--- src/rtl/alu_seq_pkg.sv ---
`default_nettype none
// ============================================================================
//  Module   : alu_seq_pkg
//  Purpose  : Shared types and constants for the ALU program sequencer.
//             Holds the opcode constants, the sequencer state encoding and
//             the stored program entry layout.
//  Revision : 1.0  initial release
// ============================================================================
package alu_seq_pkg;

    // Opcodes understood by the downstream accumulator ALU
    localparam logic [2:0] OPC_NOP  = 3'b000;
    localparam logic [2:0] OPC_LOAD = 3'b001;
    localparam logic [2:0] OPC_ADD  = 3'b010;
    localparam logic [2:0] OPC_SUB  = 3'b011;

    // Width of the operand field held in a program entry (ALU operand width)
    localparam int c_OPND_W = 7;

    // Sequencer states
    typedef enum logic [0:0] {
        IDLE = 1'b0,
        RUN  = 1'b1
    } state_t;

    // One stored instruction; the opcode is kept verbatim, never decoded
    typedef struct packed {
        logic [2:0]          opcode;
        logic [c_OPND_W-1:0] operand;
    } entry_t;

endpackage : alu_seq_pkg
`default_nettype wire

--- src/rtl/alu_seq_mem.sv ---
`default_nettype none
// ============================================================================
//  Module   : alu_seq_mem
//  Purpose  : DEPTH-entry program store. Synchronous write, asynchronous
//             read. The array itself carries no reset; the sequencer's
//             count register decides which entries are meaningful.
//  Revision : 1.0  initial release
// ============================================================================
module alu_seq_mem
    import alu_seq_pkg::*;
#(
    parameter int DEPTH = 8,
    parameter int AW    = $clog2(DEPTH)
) (
    input  logic          clk,
    input  logic          i_we,
    input  logic [AW-1:0] i_waddr,
    input  entry_t        i_wdata,
    input  logic [AW-1:0] i_raddr,
    output entry_t        o_rdata
);

    entry_t r_mem [DEPTH];

    // Store an accepted record at the write pointer
    always_ff @(posedge clk) begin
        if (i_we) begin
            r_mem[i_waddr] <= i_wdata;
        end
    end

    assign o_rdata = r_mem[i_raddr];

endmodule : alu_seq_mem
`default_nettype wire

--- src/rtl/alu_seq_feeder.sv ---
`default_nettype none
// ============================================================================
//  Module   : alu_seq_feeder
//  Purpose  : Records up to DEPTH instructions and replays them one per
//             cycle (or one per step pulse) into the accumulator ALU, once
//             or looping. Drives NOP with operand 0 whenever not issuing.
//  Options  : SEQ_STEP_EN - adds input 'step'; in RUN an entry is issued
//             only on cycles where step is high.
//  Revision : 1.0  initial release
// ============================================================================
module alu_seq_feeder
    import alu_seq_pkg::*;
#(
    parameter int DEPTH  = 8,
    parameter int OPND_W = 7
) (
    input  logic                   clk,
    input  logic                   rst_n,
    input  logic                   cmd_valid,
    input  logic [2:0]             cmd_opcode,
    input  logic [OPND_W-1:0]      cmd_operand,
    output logic                   cmd_ready,
    input  logic                   start,
    input  logic                   stop,
    input  logic                   clear,
    input  logic                   loop_en,
`ifdef SEQ_STEP_EN
    input  logic                   step,
`endif
    output logic [2:0]             alu_opcode,
    output logic [OPND_W-1:0]      alu_operand,
    output logic                   busy,
    output logic                   done,
    output logic [$clog2(DEPTH):0] count
);

    localparam int c_AW = $clog2(DEPTH);
    localparam int c_CW = c_AW + 1;

    state_t              r_state;
    logic [c_AW-1:0]     r_wr_ptr;
    logic [c_AW-1:0]     r_rd_ptr;
    logic [c_CW-1:0]     r_count;
    logic [2:0]          r_opcode;
    logic [OPND_W-1:0]   r_operand;
    logic                r_done;
`ifdef SEQ_STEP_EN
    logic                r_fin;     // last entry issued, NOP/done due next edge
`endif

    logic                w_rec;
    logic                w_last;
    logic [c_AW-1:0]     w_raddr;
    entry_t              w_wdata;
    entry_t              w_rdata;

    assign cmd_ready = (r_state == IDLE) && (r_count < c_CW'(DEPTH)) && !start && !clear;
    assign w_rec     = cmd_valid && cmd_ready;
    assign w_wdata   = '{opcode: cmd_opcode, operand: c_OPND_W'(cmd_operand)};

    // r_rd_ptr names the entry on the outputs (per-cycle mode) or the next
    // entry to issue (step mode); either way it is the final one when it
    // equals count-1.
    assign w_last = ((c_CW'(r_rd_ptr) + c_CW'(1)) == r_count);

`ifdef SEQ_STEP_EN
    assign w_raddr = r_rd_ptr;
`else
    // Look one entry ahead so the next output can be registered without a
    // bubble; address 0 serves both the start and the loop wrap.
    assign w_raddr = (r_state == RUN && !w_last) ? r_rd_ptr + c_AW'(1) : '0;
`endif

    alu_seq_mem #(
        .DEPTH (DEPTH),
        .AW    (c_AW)
    ) u_mem (
        .clk     (clk),
        .i_we    (w_rec),
        .i_waddr (r_wr_ptr),
        .i_wdata (w_wdata),
        .i_raddr (w_raddr),
        .o_rdata (w_rdata)
    );

    // Sequencer FSM, pointers, count and registered ALU outputs
    always_ff @(posedge clk) begin
        if (!rst_n) begin
            r_state   <= IDLE;
            r_wr_ptr  <= '0;
            r_rd_ptr  <= '0;
            r_count   <= '0;
            r_opcode  <= OPC_NOP;
            r_operand <= '0;
            r_done    <= 1'b0;
`ifdef SEQ_STEP_EN
            r_fin     <= 1'b0;
`endif
        end else begin
            r_done <= 1'b0;
            if (w_rec) begin
                r_wr_ptr <= r_wr_ptr + c_AW'(1);
                r_count  <= r_count + c_CW'(1);
            end
            if (clear) begin
                r_state   <= IDLE;
                r_wr_ptr  <= '0;
                r_rd_ptr  <= '0;
                r_count   <= '0;
                r_opcode  <= OPC_NOP;
                r_operand <= '0;
`ifdef SEQ_STEP_EN
                r_fin     <= 1'b0;
`endif
            end else if (stop) begin
                r_state   <= IDLE;
                r_opcode  <= OPC_NOP;
                r_operand <= '0;
`ifdef SEQ_STEP_EN
                r_fin     <= 1'b0;
`endif
            end else if (r_state == IDLE) begin
                if (start) begin
                    if (r_count != '0) begin
                        r_state  <= RUN;
                        r_rd_ptr <= '0;
`ifndef SEQ_STEP_EN
                        // Entry 0 goes out in the first RUN cycle
                        r_opcode  <= w_rdata.opcode;
                        r_operand <= OPND_W'(w_rdata.operand);
`endif
                    end else begin
                        // Empty program: nothing to play, report completion
                        r_done <= 1'b1;
                    end
                end
            end else begin
`ifdef SEQ_STEP_EN
                if (r_fin) begin
                    r_state   <= IDLE;
                    r_opcode  <= OPC_NOP;
                    r_operand <= '0;
                    r_done    <= 1'b1;
                    r_fin     <= 1'b0;
                end else if (step) begin
                    r_opcode  <= w_rdata.opcode;
                    r_operand <= OPND_W'(w_rdata.operand);
                    if (w_last) begin
                        r_rd_ptr <= '0;
                        r_fin    <= !loop_en;
                    end else begin
                        r_rd_ptr <= r_rd_ptr + c_AW'(1);
                    end
                end else begin
                    r_opcode  <= OPC_NOP;
                    r_operand <= '0;
                end
`else
                if (w_last && !loop_en) begin
                    r_state   <= IDLE;
                    r_opcode  <= OPC_NOP;
                    r_operand <= '0;
                    r_done    <= 1'b1;
                end else begin
                    r_rd_ptr  <= w_last ? '0 : r_rd_ptr + c_AW'(1);
                    r_opcode  <= w_rdata.opcode;
                    r_operand <= OPND_W'(w_rdata.operand);
                end
`endif
            end
        end
    end

    assign alu_opcode  = r_opcode;
    assign alu_operand = r_operand;
    assign busy        = (r_state == RUN);
    assign done        = r_done;
    assign count       = r_count;

endmodule : alu_seq_feeder
`default_nettype wire

--- config.mk ---
export PLATFORM = ihp-sg13g2
export DESIGN_NAME = alu_seq_feeder
export DESIGN_NICKNAME = d
export VERILOG_FILES = /design/src/rtl/alu_seq_pkg.sv /design/src/rtl/alu_seq_mem.sv /design/src/rtl/alu_seq_feeder.sv
export SDC_FILE = /design/constraint.sdc
export NUM_CORES = 1
export LEC_CHECK = 0
export ABC_AREA = 1
export BUFFER_PORTS_ARGS = -buffer_cell sg13g2_buf_2
export CORE_AREA = 22 22 134 248
export DETAILED_ROUTE_END_ITERATION = 12
export DIE_AREA = 0 0 156 270
export SLEW_MARGIN = 0
export SYNTH_ARGS = -nofsm -noshare
export SYNTH_HDL_FRONTEND = slang
export SYNTH_HIERARCHICAL = 1
export SYNTH_SLANG_ARGS = --single-unit
--- constraint.sdc ---
create_clock -name clk -period 1.3 [get_ports clk]
set_input_delay 0.13 -clock clk [delete_from_list [all_inputs] [get_ports clk]]
set_output_delay 0.13 -clock clk [all_outputs]
set_load 0.005 [all_outputs]
==> implementation parameters, run 1 <==
Parameter                              Value

Timing
  Worst clock skew    8.33 ps
  RSZ-0062 raised after global routing    yes
  Fmax achieved    647 MHz
  Minimum clock period    1550 ps
  Max-slew violation total from the final report    0
  Max-fanout violation count    1
  Setup slack of the critical path after layout    -246 ps
  Share of the clock period used by the worst path    119%
  WHS    66.2 ps
  Final setup fails    13
  Final Hold Violating Endpoints    0
  Slew Limit Headroom    89.2%
  Worst Tran Pin Value    271 ps

Drt
  Post-route DRC violation count    0
  Number of vias per cell    5.03
  WL final    18.9 mm
  Post-detailed-route wirelength per cell    20.9 microns
  Iteration count of the initial detailed-routing pass    4
  Number of nets with antenna violations after detailed routing    0
  Via count of the routed design    4,558
  Number of DRC violations after detailed-routing iteration 0    187

Finish
  Commonest cells after routing, fill and taps aside    nand2_1, tiehi, dfrbpq_1
  Fill cell count    1,487
  Share of final-layout standard cells stronger than drive strength 1    20.5%
  Antenna diodes    0
  Final instance area    12,700 sq um
  Area growth from synthesis to layout    29.7%
  Commonest non-fill, non-tap cell in the layout    nand2_1
  Net count of the finished layout    911

GRT
  Via count of the first global-routing pass    4,470
  Overall Global Routing Usage    6.33%
  Number of antenna violations at the first check in global routing    0
  First-pass GRT wire length    29.4 mm
  Remaining Overflow, GRT    0
  Maximum number of pins on one net before global-route repair    17

Die
  Area inside the core boundary    24,900 sq um
  Die height    270 microns
  Count of inserted tapcells    0
  Initial Util    39.2%
  Cell row count    59
  I/O pins    34
  Width of the die    156 microns
  Die footprint    42,100 sq um

Worst setup path
  Launch point of the critical path    r_rd_ptr[0]
  Worst R2R End    alu_operand[3]
  Kind of start point of the critical path    register
  CP max FO    6
  Type of element capturing the critical path    register
  Setup slack on the worst flop-to-flop path    -250 ps
  Crit path to    alu_operand[3]
  Arrival @ worst endpoint    1720 ps
  Crit Path Class    reg2reg
  Required time worst endpoint    1480 ps
  Launch instance of the worst register-to-register path    r_rd_ptr[0]
  Count of cells along the worst register-to-register path    16

Place
  HPWL after DPL    14.4 mm
  Number of I/O port buffers    33
  Final estimated routing congestion in global placement    0.484
  DP Area    11,500 sq um

Synthesis
  Post-synthesis cell type with the largest combined area    dfrbpq_1
  Post-synthesis sequential area ratio    51.1%
  Cells after synthesis    659
  Yosys reg bits    102
  Mean instance size in the synthesized netlist    14.8 sq um
  Cell area after technology mapping    9790 sq um
  Share of the synthesized area in the top cell type    51.1%
  Top post-synthesis cells by area    dfrbpq_1, nand2_1, o21ai_1
  Unique masters post-synth    26
  Warnings from Yosys    4

Power and ir drop
  Worst-case vdd ir drop    18.5 mV
  Leakage Power    833 nW
  Power density of the placed cells    597 nW/um^2

Clock network
  CTS Hold Buffers Added    0
  CTS sink count    102
  Clock-pin slew on the worst setup and hold paths    30 ps
  Library cell used as clock root buffer    buf_8
  Insertion delay of the later-clocked pin in the worst-skew pair    300 ps
  Total CTS buffers    17
  Buffer depth of the longest clock path    2
  Number of levels in the clock H-tree    4
  TritonCTS clock tree    done

Status
  Result of the run    finished with violations
  Failing checks    fanout limit, setup timing

Worst hold path
  Type of the most critical hold path    in2reg

Flow run
  Max-cap viol count    0
[flip-flops by register name, indices dropped and copies added, names as in the netlist]
| signal | count |
|---|---|
| u_mem/r_mem | 80 |
| r_rd_ptr | 3 |
| r_wr_ptr | 3 |
| busy | 1 |
| alu_opcode | 3 |
| count | 4 |
| alu_operand | 7 |
| done | 1 |
[repair_timing]
item / 4_1_cts / 5_1_grt
pin swaps: 13 / 5
endpoints found under the setup margin: 40 / 77
setup buffers: 6 / 19
gates resized for setup: 27 / 23
[final cells by class]
| cell class | instances | area, sq um | area share, % |
|---|---|---|---|
| inverter | 78 | 457 | 3.60 |
| sequential | 102 | 5000 | 39.4 |
| tie | 102 | 740 | 5.83 |
| clock buffer | 22 | 786 | 6.19 |
| clock inverter | 10 | 54.4 | 0.429 |
| multi-input combinational | 446 | 3880 | 30.6 |
| timing repair buffer | 147 | 1760 | 13.9 |
[worst min-delay path by stage]
stage | start | to | cells past startpoint
2_1_floorplan | start | done | 2
3_5_place_dp | u_mem/r_mem[0][8] | u_mem/r_mem[0][8] | 2
4_1_cts | start | done | 3
6_report | stop | alu_operand[6] | 4
5_1_grt | start | done | 3
3_3_place_gp | u_mem/r_mem[0][8] | u_mem/r_mem[0][8] | 2
[cell usage after synthesis (all sizes together)]
| cell type | number |
|---|---|
| tiehi | 2 |
| o21ai | 73 |
| a21oi | 25 |
| nor4 | 1 |
| buf | 31 |
| dfrbpq | 102 |
| nand3b | 2 |
| nor2 | 38 |
| xor2 | 1 |
| nand3 | 36 |
| nor3 | 4 |
| inv | 78 |
| and2 | 1 |
| nand2b | 22 |
| nand2 | 218 |
| nor2b | 21 |
| xnor2 | 4 |
[worst max-delay path: stages, from the launching register on]
cell	delay [ps]
dfrbpq_2	210
xnor2_1	140
xnor2_1	130
nor2_2	60
nand2_2	50
nand3_1	130
inv_4	100
buf_8	110
buf_2	100
nor2_1	50
nor2b_1	50
nand2_1	50
nand2_1	50
nand2_1	50
nand2_1	60
nand2_2	50
nand2_1	30
[logic make-up (layout without fill, tap and decap cells)]
logic type | after synthesis | in the layout | synth area share, %
flip-flops | 102 | 102 | 51.1
buffers and inverters | 109 | 257 | 9.90
XOR/XNOR | 5 | 5 | 0.742
other | 2 | 102 | 0.148
AND/OR/NAND/NOR | 343 | 343 | 29.1
AO/OA/AOI/OAI | 98 | 98 | 9.09
[metal layers]
layer | up-vias | global-route usage (%) | wire [microns]
Metal5 | - | 0 | 0
Metal4 | 0 | 0.0540 | 446
Metal3 | 60 | 8.52 | 7110
Metal2 | 1983 | 17.8 | 11400
Metal1 | 2515 | - | -
[power by group]
part	internal [W]	total (W)	switching, W
clock network	0.00191	0.00286	0.000954
logic	0.000117	0.000308	0.000191
registers	0.00437	0.00440	0.0000312
[stage by stage]
stage | power, W | setup slack [ps] | instances | util (%) | TNS [ps]
2_1_floorplan | 0.00463 | -61.9 | 759 | - | -149
3_3_place_gp | 0.00472 | -256 | 861 | 46.0 | -2620
3_5_place_dp | 0.00473 | -278 | 861 | 46.0 | -2980
4_1_cts | 0.00762 | -213 | 898 | 50.2 | -1780
5_1_grt | 0.00779 | -371 | 907 | 50.9 | -3730
6_report | 0.00757 | -246 | 907 | 50.9 | -2130
Power figures use the tool's default switching activity.
==> run 2, diff against run 1 <==
SKIP_CTS_REPAIR_TIMING = 1   (was unset)
==> implementation parameters, run 2 (synthesis results as in run 1) <==
Parameter                              Value

Worst setup path
  Crit path to    alu_operand[1]
  Launch point of the critical path    r_rd_ptr[0]
  Type of element capturing the critical path    register
  Kind of start point of the critical path    register
  Crit Path Class    reg2reg
  CP max FO    8
  Worst R2R End    alu_operand[1]
  Arrival @ worst endpoint    1700 ps
  Required time worst endpoint    1480 ps
  Setup slack on the worst flop-to-flop path    -230 ps
  Launch instance of the worst register-to-register path    r_rd_ptr[0]
  Count of cells along the worst register-to-register path    15

Die
  I/O pins    34
  Die footprint    42,100 sq um
  Die height    270 microns
  Count of inserted tapcells    0
  Cell row count    59
  Width of the die    156 microns
  Initial Util    39.2%
  Area inside the core boundary    24,900 sq um

Status
  Failing checks    fanout limit, setup timing
  Result of the run    finished with violations

Timing
  Max-slew violation total from the final report    0
  Final setup fails    15
  Max-fanout violation count    1
  Share of the clock period used by the worst path    118%
  Final Hold Violating Endpoints    0
  Minimum clock period    1530 ps
  Post-route setup TNS    -2400 ps
  Worst Tran Pin Value    247 ps
  Slew Limit Headroom    90.1%
  Setup slack of the critical path after layout    -229 ps
  Fmax achieved    654 MHz
  RSZ-0062 raised after global routing    yes
  Worst clock skew    9.75 ps

Power and ir drop
  Leakage Power    830 nW
  Worst-case vdd ir drop    18.5 mV
  Power density of the placed cells    594 nW/um^2

Finish
  Number of standard cells in the final layout excluding fillers    907
  Net count of the finished layout    911
  Commonest cells after routing, fill and taps aside    nand2_1, tiehi, dfrbpq_1
  Register containing the most flip-flops in the final layout    u_mem/r_mem
  Commonest non-fill, non-tap cell in the layout    nand2_1
  Share of final-layout standard cells stronger than drive strength 1    22.1%
  Area growth from synthesis to layout    30.5%
  Max reg flops    80
  Antenna diodes    0

Clock network
  TritonCTS clock tree    done
  Total CTS buffers    17
  CTS sink count    102
  Insertion delay of the later-clocked pin in the worst-skew pair    300 ps
  Clock-pin slew on the worst setup and hold paths    30 ps
  Buffer depth of the longest clock path    2
  Library cell used as clock root buffer    buf_8
  Number of levels in the clock H-tree    4

GRT
  Number of antenna violations at the first check in global routing    0
  First-pass GRT wire length    29.1 mm
  Maximum number of pins on one net before global-route repair    17
  Remaining Overflow, GRT    0
  Overall Global Routing Usage    6.27%
  Via count of the first global-routing pass    4,435

Drt
  WL final    19.0 mm
  Number of vias per cell    5.04
  Post-detailed-route wirelength per cell    21.0 microns
  Number of nets with antenna violations after detailed routing    0
  Post-route DRC violation count    0
  Via count of the routed design    4,575
  Number of DRC violations after detailed-routing iteration 0    181
  Iteration count of the initial detailed-routing pass    4

Place
  Number of I/O port buffers    33
  Post-placement cell count    861
  Final estimated routing congestion in global placement    0.484
  HPWL after DPL    14.4 mm
  Minimum setup slack after placement    -278 ps

Worst hold path
  Type of the most critical hold path    in2reg

Flow run
  Max-cap viol count    0
==> run 2: cell types whose count changed in the layout (fill, tap and decap cells not counted), moves of 3 or more <==
cell,delta
buf_8,+3
nand2_1,-15
nand2_2,+15
buf_2,-3
==> run 2: final cells by class <==
cell class              count  area, sq um
flip-flops and latches    102         5000
inverters                  78          457
repair buffers            147         1790
clock buffers              22          786
clock inverters            10         54.4
tie cells                 102          740
fillers                  1486        12200
multi-input cells         446         3940
==> run 2: worst min-delay path by stage <==
stage                            startpoint                end  slack [ps]  depth (start not counted)
after floorplan                       start               done         240                          2
after global placement    u_mem/r_mem[0][8]  u_mem/r_mem[0][8]         280                          2
after detailed placement  u_mem/r_mem[0][8]  u_mem/r_mem[0][8]         280                          2
after CTS                             start               done          50                          3
after global routing                  start               done          60                          3
final                                 start               done          60                          3
==> run 2: routing by layer <==
layer   track usage, %  share of wire [%]  wire [microns]  vias up
Metal5               0                  0               0        -
Metal4               0                2.4             450        0
Metal3            8.50                 37            7080       78
Metal2            17.6                 60           11500     1985
Metal1               -                  -               -     2512
==> run 2: critical path, cell delays in order, from the launching register on <==
cell	delay, ps
dfrbpq_2	210
nand3_1	130
xnor2_1	120
nor2b_2	90
nand2_2	50
nand3_1	120
inv_4	110
inv_8	60
buf_8	90
nand2_1	40
nand3_1	90
nand2_1	60
nand2_1	60
nand2_2	40
nand3_1	60
a21oi_1	80
==> run 2: power by group <==
part           total (W)  switching (W)  internal [W]
clock network    0.00287       0.000959       0.00191
registers        0.00440      0.0000323       0.00437
logic           0.000322       0.000196      0.000126
total            0.00759        0.00119       0.00640
==> run 2: through the flow <==
stage / util [%] / power, W / area [sq um] / hold slack, ps
3_5_place_dp: 46.0 / 0.00473 / 11500 / 279
2_1_floorplan: - / 0.00463 / 10500 / 241
5_1_grt: 51.2 / 0.00780 / 12800 / 62.0
3_3_place_gp: 46.0 / 0.00472 / 11500 / 276
6_report: 51.2 / 0.00759 / 12800 / 56.0
4_1_cts: 49.3 / 0.00761 / 12300 / 48.6
